File: config.mk
export PLATFORM = asap7
export DESIGN_NAME = pipeline_hazard_ctrl
export DESIGN_NICKNAME = d
export VERILOG_FILES = /design/src/rtl/pipeline_hazard_ctrl.sv
export SDC_FILE = /design/constraint.sdc
export NUM_CORES = 1
export LEC_CHECK = 0
export ABC_CLOCK_PERIOD_IN_PS = 490
export BUFFER_PORTS_ARGS = -buffer_cell BUFx4_ASAP7_75t_R
export CORE_MARGIN = 1
export CORE_UTILIZATION = 59
export CORNER = TC
export CTS_CLUSTER_DIAMETER = 5
export DETAILED_ROUTE_END_ITERATION = 8
export PLACE_DENSITY = 0.84
export SETUP_SLACK_MARGIN = 30.0
export SLEW_MARGIN = 20
export SYNTH_ARGS = -nofsm -noshare
export SYNTH_HDL_FRONTEND = slang
export SYNTH_SLANG_ARGS = --single-unit
File: constraint.sdc
# times in ps, capacitances in fF
create_clock -name clk_i -period 490 [get_ports clk_i]
set_clock_uncertainty 5 [all_clocks]
set_input_delay 73.5 -clock clk_i [delete_from_list [all_inputs] [get_ports clk_i]]
set_output_delay 73.5 -clock clk_i [all_outputs]
set_load 0.5 [all_outputs]
File: src/rtl/pipeline_hazard_ctrl.sv
// pipeline_hazard_ctrl: load-use, branch-flush and data-memory-wait hazard control with timeout and stall statistics
module pipeline_hazard_ctrl #(
  parameter logic [7:0] WAIT_LIMIT = 8'd16,
  parameter int         CNT_W      = 16
) (
  input  logic             clk_i,
  input  logic             rst_i,
  input  logic [4:0]       IFID_RS1addr_i,
  input  logic [4:0]       IFID_RS2addr_i,
  input  logic             IDEX_MemRead_i,
  input  logic [4:0]       IDEX_Rd_i,
  input  logic             Branch_i,
  input  logic             mem_req_i,
  input  logic             mem_ack_i,
  output logic             PCWrite_o,
  output logic             IFID_Write_o,
  output logic             IFID_Flush_o,
  output logic             IDEX_Bubble_o,
  output logic             Freeze_o,
  output logic             err_o,
  output logic [1:0]       state_o,
  output logic [CNT_W-1:0] stall_cnt_o,
  output logic [CNT_W-1:0] lu_cnt_o
);
  typedef enum logic [1:0] {RUN = 2'd0, MEM_WAIT = 2'd1, ERROR = 2'd2} state_t;
  state_t           state_q, state_d;
  logic [7:0]       wcnt_q, wcnt_d;
  logic [CNT_W-1:0] stall_cnt_q, stall_cnt_d, lu_cnt_q, lu_cnt_d;
  logic             f, l, pending;
  // hazard decode: freeze dominates load-use, which dominates branch flush
  always_comb begin
    pending       = mem_req_i & ~mem_ack_i;
    f             = pending | (state_q == ERROR);
    l             = ~f & IDEX_MemRead_i & (|IDEX_Rd_i) &
                    ((IDEX_Rd_i == IFID_RS1addr_i) | (IDEX_Rd_i == IFID_RS2addr_i));
    Freeze_o      = f;
    IDEX_Bubble_o = l;
    PCWrite_o     = ~f & ~l;
    IFID_Write_o  = ~f & ~l;
    IFID_Flush_o  = Branch_i & ~f & ~l;
    err_o         = state_q == ERROR;
    state_o       = state_q;
    stall_cnt_o   = stall_cnt_q;
    lu_cnt_o      = lu_cnt_q;
  end
  // memory-wait FSM with timeout, plus saturating stall statistics
  always_comb begin
    wcnt_d      = 8'd0;
    state_d     = RUN;
    stall_cnt_d = (f & ~(&stall_cnt_q)) ? stall_cnt_q + CNT_W'(1) : stall_cnt_q;
    lu_cnt_d    = (l & ~(&lu_cnt_q)) ? lu_cnt_q + CNT_W'(1) : lu_cnt_q;
    if (state_q == ERROR)
      state_d = ERROR;
    else if (state_q == RUN)
      state_d = pending ? MEM_WAIT : RUN;
    else if (pending & (wcnt_q == WAIT_LIMIT - 8'd1))
      state_d = ERROR;
    else if (pending) begin
      state_d = MEM_WAIT;
      wcnt_d  = wcnt_q + 8'd1;
    end
  end
  // state register with synchronous reset
  always_ff @(posedge clk_i) begin
    if (rst_i) begin
      state_q     <= RUN;
      wcnt_q      <= 8'd0;
      stall_cnt_q <= '0;
      lu_cnt_q    <= '0;
    end else begin
      state_q     <= state_d;
      wcnt_q      <= wcnt_d;
      stall_cnt_q <= stall_cnt_d;
      lu_cnt_q    <= lu_cnt_d;
    end
  end
endmodule

Yosys cells after proc, flatten, opt, wreduce, memory -nomap -nowiden
Cells that the tools add are included.
Widths: inputs -> output; s select.
{"block": "word_totals", "n_memories": 0, "mem_bits_ro": 0, "reg_bits": 42, "latchBits": 0, "ram_bits": 0}
{"block": "classes", "n_bitwise": 18, "magnitude_cmp": 0, "shift": 0, "n_addsub": 3, "muxes": 4, "div": 0, "eq_ne": 4, "n_mul": 0, "n_reduce_logical": 6}
{"op": "$add 16x1->16 const B", "count": 2}
{"op": "$reduce_and 16->1", "count": 2}
{"op": "$and 1x1->1", "count": 10}
{"op": "$eq 5x5->1", "count": 2}
{"op": "$reduce_or 5->1", "count": 2}
{"op": "$add 8x1->8 const B", "count": 1}
{"op": "$eq 8x4->1 const B", "count": 1}
{"op": "$mux 2", "count": 3}
{"op": "$not 1->1", "count": 6}
{"op": "$eq 2x2->1 const B", "count": 1}
{"op": "$logic_not 2->1", "count": 1}
{"op": "$or 1x1->1", "count": 2}
{"op": "$reduce_or 2->1", "count": 1}
{"op": "$mux 1", "count": 1}

Depth between registers and ports, before layout
Gate-level depths: netlist (run 1).
{"block": "logic_depth", "word_depth": 9, "depth_mapped": 9, "ltp_nobuf": 8}

Least setup slack after synthesis (run 1)
No wires, ideal clock.
{"block": "synth_path", "path_kind": "input port to output port", "start": "input IFID_RS2addr_i[1]", "end": "output PCWrite_o", "arrival_time_ps": 279.3, "setup_slack_ps": 132.2, "required_ps": 411.5, "path_stages": 7, "path_cell_list": "XOR2x2 > OR5x1 > NAND2x2 > BUFx4f > NAND2x1 > AND2x2 > BUFx2"}
{"block": "synth_between", "elab_chain_len": 5}
{"element": "from (decl)", "line_no": "9", "source": "input logic [4:0] IFID_RS2addr_i,"}
{"element": "$eq 5x5->1", "line_no": "35", "source": "((IDEX_Rd_i == IFID_RS1addr_i) | (IDEX_Rd_i == IFID_RS2addr_i));"}
{"element": "$or 1x1->1", "line_no": "35"}
{"element": "$and 1x1->1", "line_no": "34", "source": "l = ~f & IDEX_MemRead_i & (|IDEX_Rd_i) &"}
{"element": "$not 1->1"}
{"element": "$and 1x1->1"}
{"element": "to (decl)", "line_no": "15", "source": "output logic PCWrite_o,"}
No other way between the ends.

Worst setup path in the final report (run 1)
{"block": "layout_path", "start": "register lu_cnt_q[1] (netlist: lu_cnt_o[1])", "end": "register lu_cnt_q[3] (netlist: lu_cnt_o[3])"}
{"block": "layout_between", "elab_chain_len": 3}
{"element": "from (decl)", "line_no": "28", "source": "logic [CNT_W-1:0] stall_cnt_q, stall_cnt_d, lu_cnt_q, lu_cnt_d;"}
{"element": "from (signal assigned)", "line_no": "74", "source": "lu_cnt_q <= lu_cnt_d;"}
{"element": "branches (longest 3 deep; another with $add 16x1->16)"}
Parallel ways; which one is timed is not known.
A chain may end at the register's enable or synchronous reset.

==> run_results.csv, run 1 <==
group,metric,value,unit
route,wl_m3,308,um
run,max_cap_viol_count,0,
sta,slew_violations,0,
final_layout,utilization,74.27,%
synthesis,ys_types,34,
final_layout,final-seq-area,12.25,um2
synthesis,synth-async-reset-ratio,0,%
route,wire_per_inst,1.645,um
clock_tree,cts_root_buffer,"BUFx2",
power_and_ir_drop,ir_drop,2.124,mV
synthesis,synth.net_count,285,
global_routing,grt_pass1_vias,2410,
route,route.vias.total,2501,
sta,holdWs,34.82,ps
sta,finalSetupViolations,0,
hold_path,hp-start,"rst_i",
sta,post-route-period-util,75.34,%
sta,rsz0062_at_grt,"no",
clock_tree,cts_buffers,5,
route,antenna_left,0,
route,drc,0,
sta,final.setup.tns,0,ps
setup_path,path_class,"flip-flop to flip-flop",
synthesis,syn_area_per_cell,0.1330,um2
placed_design,place_congestion,0.5394,
sta,final.min_clock_period,369.2,ps
final_layout,antenna_cells,0,
clock_tree,clk_latency,59,ps
setup_path,critPathLaunch,"lu_cnt_o[1]",
final_layout,nFillCells,309,
clock_tree,cts.sinks,42,
sta,tightest_slew,184.2,ps
setup_path,critPathTopFamily,"simple AND/OR/NAND/NOR gates",
global_routing,grt_overflow,0,
setup_path,crit_required,542,ps
floorplan,die_w,9.714,um
synthesis,synth-main-ff-cell,"DFFHQNx1",
clock_tree,htree_levels,2,
route,vias_per_cell,6.582,
setup_path,end_kind,"flip-flop",
placed_design,dp.cells,372,
setup_path,r2r_start,"lu_cnt_o[1]",
placed_design,port_buffers,60,
floorplan,initial_core_util,60.56,%
synthesis,ys_seq_elements,42,
synthesis,synthCells,264,
placed_design,dp_hpwl,499.7,um
clock_tree,ctsResizeCount,0,
global_routing,grt_max_degree,16,
hold_path,holdCritPathClass,"input pin to flip-flop",
setup_path,crit_path_top_delay_cell,"AOI211x1",
clock_tree,postCtsSetupBuffers,0,
route,finalWirelength,625,um
synthesis,ys_seq_area_share,34.88,%
synthesis,synth_area_leaders,"DFFHQNx1, AO31x2, XOR2x2, AND3x1, INVx1",
floorplan,dieArea,94.36,um2
status,outcome,"finished, final reports clean",
synthesis,synth_commonest_cells,"DFFHQNx1, INVx1, AND3x1",
power_and_ir_drop,p_leak,42.12,nW
final_layout,fin_cells,380,
synthesis,post-synth-top-area-cell,"DFFHQNx1",
route,wl_m2,229,um
floorplan,die_h,9.714,um
floorplan,rows,28,
global_routing,grt_use_total,8.304,%
floorplan,ios,61,
setup_path,critical-path-max-stage-delay,94,ps
final_layout,areaGrowthSynthToFinish,22.63,%
setup_path,worstPathArrival,421,ps
clock_tree,cts_buffer_depth,2,
floorplan,coreArea,57.97,um2
clock_tree,cts.clk_slew.worst_paths,47,ps
synthesis,synth_area,35.11,um2
synthesis,synth_top_area_share,34.88,%
synthesis,synth_warnings,1,
power_and_ir_drop,p_per_area,4501,nW/um2
final_layout,fin_nets,344,
setup_path,crit_fanout,13,
setup_path,path_buf_inv,0,
final_layout,drive_gt1_share,41.67,%
sta,timing.slew.headroom,42.42,%
clock_tree,cts_hold_buf,0,
final_layout,multi_input_comb_area,19.87,um2
setup_path,crit_path_cell_trace,"OR4x1, NOR3x2, AOI211x1, AND5x1, AO21x1",
sta,fmax,2709,MHz
setup_path,start_kind,"flip-flop",
global_routing,grt_pass1_wl,1049,um
synthesis,yosysMostFrequentCell,"DFFHQNx1",
route,wl_m4,59,um
clock_tree,cts_tree,"done",
sta,finalHoldViolCount,0,
route,first_iter_violations,40,
route,drtPass1Iterations,3,
==> area by class of cell <==
class,count,area share (%)
clock buffer,6,1.863
clock inverter,2,0.5080
inverter,44,4.605
multi-input combinational,168,46.16
sequential,42,28.45
tap,56,3.793
timing repair buffer,62,14.63
==> metal layers <==
metal | global-route usage (%) | part of all wire (%) | vias to the layer above
M4 | 3.501 | 9.4 | 41
M7 | 0 | 0 | -
M6 | 0 | 0 | 0
M5 | 3.342 | 4.3 | 0
M2 | 17.29 | 37 | 1289
M3 | 16.38 | 49 | 143
M1 | - | - | 1028
==> report_power, final <==
part,total (mW),switching [mW],internal (mW)
Sequential,0.102,0.000825,0.101
Combinational,0.0207,0.00964,0.0111
Clock,0.0713,0.0378,0.0334
==> through the flow <==
stage / setup slack [ps] / cell area (um2) / power (mW)
4_1_cts: 120.3 / 43.05 / 0.1949
5_1_grt: 105.4 / 43.05 / 0.1988
3_5_place_dp: 133.7 / 42.03 / 0.1274
2_1_floorplan: 132.2 / 35.11 / 0.1202
3_3_place_gp: 135.9 / 42.03 / 0.1271
6_report: 120.8 / 43.05 / 0.1938
==> cell families after synthesis <==
group           Yosys count  synth area share, %
simple gates            100                27.74
buf+inv                  54                8.513
compound gates           49                20.18
flops                    42                34.88
xor+xnor                 19                8.679
==> registers in the layout (all words and copies together) (netlist names) <==
signal / count
lu_cnt_o: 16
stall_cnt_o: 16
wcnt_q: 8
state_o: 2
==> final timing paths <==
path / to / slack (ps) / cells after the start
max: lu_cnt_o[3] / 121 / 5
min: stall_cnt_o[3] / 35 / 2
max reg2reg: lu_cnt_o[3] / 121 / 5
min reg2reg: lu_cnt_o[15] / 49 / 1
==> layout by cell type (no fill, tap or decap), types with 5 or more instances in the layout <==
cell      synthesis  routed
BUFx4             0      60
DFFHQNx1         42      42
INVx1            40      40
AND3x1           20      20
OR3x1            17      17
XOR2x2           13      13
NOR2x1           13      13
AND2x2           11      11
OAI21x1          11      11
AO31x2           10      10
OA211x2           9       9
AOI21x1           7       7
OR4x1             7       7
OR2x2             6       6
XNOR2x2           6       6
NAND2x1           5       5
OR5x1             5       5
BUFx2             5       5
No activity file was read; power rests on OpenSTA's default activity.
==> run 2: changes to the inputs <==
Settings changed: ABC_CLOCK_PERIOD_IN_PS 490 to 330, CORE_UTILIZATION 59 to 50, PLACE_DENSITY 0.84 to 0.76.
Clock period 490 ps to 330 ps, I/O delays scaled along.
==> run 2 against run 1 <==
Combinational power rose by 72%; clock power rose by 19%; first-iteration DRC count fell by 20%; sequential power rose by 48%; sequential share of layout area fell by 1.2 points; setup slack got worse by 96 ps; worst hold slack got worse by 19 ps; cell area rose by 4.4%; non-clock buffer count rose by 20; clock-buffer cell count rose by 2; critical path type is now flip-flop to output port; largest cell class unchanged.
==> run_results.csv, run 2 (synthesis results as in run 1) <==
group,metric,value,unit
route,wire_per_inst,1.616,um
placed_design,dp_hpwl,505.4,um
route,first_iter_violations,32,
status,outcome,"finished, final reports clean",
floorplan,rows,30,
setup_path,start_kind,"flip-flop",
global_routing,grt_pass1_vias,2498,
route,drc,0,
placed_design,port_buffers,60,
sta,timing.slew.headroom,80.93,%
floorplan,ios,61,
route,wl_m4,68,um
hold_path,holdCritPathClass,"input pin to flip-flop",
setup_path,critPathTopFamily,"flip-flops",
floorplan,die_w,10.38,um
route,route.vias.total,2629,
clock_tree,cts_root_buffer,"BUFx2",
power_and_ir_drop,p_sw,0.06503,mW
clock_tree,cts_buffers,5,
clock_tree,cts.sinks,42,
final_layout,final_cell_mix,"BUFx4, DFFHQNx1, INVx1, AND3x1, BUFx3",
setup_path,worstPathArrival,251,ps
route,wl_m3,316,um
floorplan,die_h,10.38,um
setup_path,crit_required,276,ps
final_layout,design_area,44.95,um2
setup_path,path_buf_inv,2,
setup_path,crit_fanout,4,
route,drtPass1Iterations,2,
sta,fmax,3272,MHz
sta,tightest_slew,61.02,ps
floorplan,dieArea,107.7,um2
final_layout,drive_gt1_share,46.22,%
setup_path,crit_path_top_delay_cell,"DFFHQNx1",
route,wl_m2,246,um
final_layout,fin_nets,364,
sta,finalSetupViolations,0,
power_and_ir_drop,p_leak,45.63,nW
power_and_ir_drop,ir_drop,2.113,mV
floorplan,coreArea,67.36,um2
final_layout,layout_commonest_cell,"BUFx4",
final_layout,nFillCells,384,
route,vias_per_cell,6.507,
power_and_ir_drop,sequentialPowerShare,55.5,%
final_layout,final-seq-area,12.25,um2
setup_path,end_kind,"output port",
sta,post-route-period-util,92.62,%
power_and_ir_drop,p_per_area,6032,nW/um2
setup_path,path_class,"flip-flop to output port",
power_and_ir_drop,pwr-share-comb,13.2,%
final_layout,multi_input_comb_area,20.02,um2
clock_tree,cts_tree,"done",
setup_path,crit_path_cell_trace,"INVx2, AO221x2, NOR2x2, NAND2x2, AND2x2, BUFx4",
power_and_ir_drop,swShare,23.99,%
route,antenna_left,0,
global_routing,grt_use_total,7.599,%
placed_design,place_area,43.11,um2
final_layout,areaGrowthSynthToFinish,28.03,%
global_routing,grt_max_degree,16,
power_and_ir_drop,clockPowerShare,31.3,%
clock_tree,cts_hold_buf,0,
sta,slew_violations,0,
power_and_ir_drop,p_int,0.2060,mW
sta,finalHoldViolCount,0,
floorplan,initial_core_util,52.12,%
clock_tree,cts.clk_slew.worst_paths,40,ps
route,finalWirelength,653,um
final_layout,antenna_cells,0,
sta,rsz0062_at_grt,"yes",
setup_path,critical-path-max-stage-delay,61,ps
sta,final.setup.tns,0,ps
placed_design,place_congestion,0.5346,
global_routing,grt_pass1_wl,1094,um
clock_tree,htree_levels,2,
global_routing,grt_overflow,0,
run,max_cap_viol_count,0,
sta,final.min_clock_period,305.6,ps
clock_tree,clk_latency,54,ps
clock_tree,cts_buffer_depth,2,
sta,holdWs,15.42,ps
## run 2: changes by cell type in the layout (fill, tap and decap cells not counted), moves of 2 or more
cell    before  now
BUFx6f       0    2
BUFx4       60   58
BUFx4f       0    3
BUFx3        2   20
## run 2: worst paths after layout
kind	start	to	slack, ps	depth (start not counted)
max	state_o[1]	PCWrite_o	24	6
min	rst_i	stall_cnt_o[7]	15	2
max reg2reg	lu_cnt_o[6]	lu_cnt_o[9]	38	6
min reg2reg	lu_cnt_o[15]	lu_cnt_o[15]	51	1
## run 2: cell type report
cell class                 count  share of cell area (%)
clock buffer                   8                   1.687
inverter                      44                   4.411
multi-input combinational    168                   44.53
sequential                    42                   27.25
tap                           60                   3.892
timing repair buffer          82                   18.23
## run 2: layer usage
layer  GRT usage [%]  part of all wire, %
M5             2.398                  3.4
M6                 0                    0
M2             16.64                   38
M3             14.50                   48
M7                 0                    0
M4             3.607                   10
## run 2: power groups by stage
stage | logic [mW] | clock network (mW) | registers [mW]
after floorplan | 0.0212 | 0 | 0.158
after global placement | 0.0336 | 0 | 0.158
after detailed placement | 0.0340 | 0 | 0.158
after CTS | 0.0351 | 0.0853 | 0.151
after global routing | 0.0372 | 0.0894 | 0.151
final | 0.0357 | 0.0848 | 0.151
## run 2: what timing repair did
item / CTS / global route
pin swaps: 3 / 3
resized for setup: 4 / 1
endpoints found under the setup margin: 8 / 10
setup buffers: 3 / 8
## run 2: through the flow
stage / total power, mW / utilization, % / setup slack (ps) / instances
6_report: 0.2711 / 66.73 / 24.35 / 404
5_1_grt: 0.2772 / 66.73 / 15.68 / 404
4_1_cts: 0.2710 / 65.67 / 21.29 / 396
3_5_place_dp: 0.1916 / 64.00 / 25.05 / 385
3_3_place_gp: 0.1913 / 64.00 / 27.07 / 385
2_1_floorplan: 0.1788 / - / 30.94 / 264
==> run 3: changes to the inputs <==
Settings changed: CORE_MARGIN 1 to 2, PLACE_DENSITY 0.76 to unset, PLACE_DENSITY_LB_ADDON set to 0.05.
==> run 3 against run 2 <==
Routed wire length is 9.6% higher; non-clock buffer count shrank 4; core utilization down 0.35 points; die area increased by 42%; setup slack better by 4.1 ps; critical path depth increased by 1; final cell count shrank 1.2%; cell area down 0.52%; via count fell by 2.5%; fmax grew 1.4%; clock power up 4.0%; register-to-register slack worse by 5 ps; largest cell class unchanged; highest routed layer unchanged.
==> run_results.csv, run 3 (synthesis results as in run 1) <==
group,metric,value,unit
status,outcome,"finished, final reports clean",
final_layout,final_cell_mix,"BUFx4, DFFHQNx1, INVx1, AND3x1, OR3x1",
run,max_cap_viol_count,0,
global_routing,grt_pass1_wl,1161,um
clock_tree,cts.clk_slew.worst_paths,39,ps
floorplan,ios,61,
setup_path,path_class,"input pin to output port",
final_layout,layout_commonest_cell,"BUFx4",
placed_design,place_congestion,0.5391,
sta,post-route-period-util,91.38,%
final_layout,drive_gt1_share,45.72,%
clock_tree,cts_tree,"done",
route,first_iter_violations,43,
final_layout,nFillCells,381,
placed_design,pre_cts_ws,23.60,ps
global_routing,grt_max_degree,26,
sta,worst_slack,28.45,ps
sta,finalHoldViolCount,0,
setup_path,start_kind,"input pin",
final_layout,fin_nets,360,
floorplan,rows,30,
clock_tree,clk_latency,54,ps
clock_tree,cts_root_buffer,"BUFx2",
route,drtPass1Iterations,3,
floorplan,initial_core_util,52.12,%
final_layout,antenna_cells,0,
power_and_ir_drop,sequentialPowerShare,54.8,%
setup_path,crit_required,276,ps
route,antenna_left,0,
power_and_ir_drop,p_sw,0.06423,mW
setup_path,worstPathArrival,247,ps
power_and_ir_drop,swShare,23.36,%
floorplan,dieArea,153.2,um2
route,route.vias.total,2563,
sta,final.min_clock_period,301.5,ps
global_routing,grt_overflow,0,
power_and_ir_drop,ir_drop,2.338,mV
floorplan,die_w,12.38,um
clock_tree,cts_buffers,5,
power_and_ir_drop,p_int,0.2107,mW
floorplan,coreArea,67.36,um2
sta,slew_violations,0,
power_and_ir_drop,pwr-share-comb,13.1,%
route,vias_per_cell,6.424,
floorplan,die_h,12.38,um
sta,rsz0062_at_grt,"yes",
sta,final.setup.tns,0,ps
setup_path,crit_fanout,4,
clock_tree,cts.sinks,42,
placed_design,dp_hpwl,574.4,um
clock_tree,cts_buffer_depth,2,
sta,tightest_slew,52.41,ps
hold_path,holdCritPathClass,"input pin to flip-flop",
global_routing,grt_use_total,5.714,%
power_and_ir_drop,p_per_area,6148,nW/um2
sta,fmax,3316,MHz
setup_path,end_kind,"output port",
route,wire_per_inst,1.794,um
placed_design,port_buffers,60,
sta,timing.slew.headroom,83.62,%
power_and_ir_drop,clockPowerShare,32.1,%
route,drc,0,
sta,finalSetupViolations,0,
route,finalWirelength,716,um
clock_tree,htree_levels,2,
power_and_ir_drop,p_leak,45.01,nW
clock_tree,cts_hold_buf,0,
global_routing,grt_pass1_vias,2504,
final_layout,areaGrowthSynthToFinish,27.37,%
[run 3: stage by stage]
step	power, mW	util (%)	instances	hold WS [ps]	cell area (um2)
global route	0.2827	66.39	399	10.55	44.72
finish	0.2749	66.39	399	13.90	44.72
floorplan	0.1788	-	264	48.25	35.20
detailed placement	0.1916	63.74	383	51.88	42.94
CTS	0.2751	65.78	395	12.61	44.31
global placement	0.1913	63.74	383	51.40	42.94
[run 3: worst paths after layout]
kind	from	endpoint	slack, ps	cells past startpoint
worst max-delay path	IDEX_Rd_i[0]	IFID_Write_o	28	7
worst min-delay path	rst_i	lu_cnt_o[15]	14	2
worst max register to register	lu_cnt_o[0]	lu_cnt_o[12]	34	5
worst min register to register	lu_cnt_o[15]	lu_cnt_o[15]	50	1
[run 3: area by class of cell]
class                   count  area, um2  area share, %
well taps                  60      1.750          3.913
multi-input cells         168      20.08          44.90
inverters                  44      1.983          4.434
flip-flops and latches     42      12.25          27.39
repair buffers             78      7.888          17.64
clock buffers               7     0.7727          1.728
[run 3: what timing repair did]
action | CTS | global route
pin swaps | 3 | 2
setup endpoints to repair | 5 | 6
setup buffers | 5 | 4
gates resized for setup | 4 | 1
gates cloned | 0 | 0
[run 3: routing by layer]
layer,up-vias,track usage [%],routed length (um)
M7,-,0,0
M6,0,0,0
M5,0,1.421,27
M4,34,3.689,83
M3,123,11.20,329
M2,1347,11.59,275
M1,1059,-,-
[run 3: power groups by stage]
stage / logic, mW / registers, mW / clock network [mW]
5_1_grt: 0.0376 / 0.151 / 0.0944
2_1_floorplan: 0.0212 / 0.158 / 0
3_5_place_dp: 0.0338 / 0.158 / 0
6_report: 0.0360 / 0.151 / 0.0882
3_3_place_gp: 0.0336 / 0.158 / 0
4_1_cts: 0.0353 / 0.151 / 0.0891
[run 3: worst max-delay path, cell delays in order]
cell and delay, ps:
BUFx4 24, XOR2x2 27, OR5x1 59, NAND2x2 24, NAND2x2 14, AND2x2 22, BUFx4 25
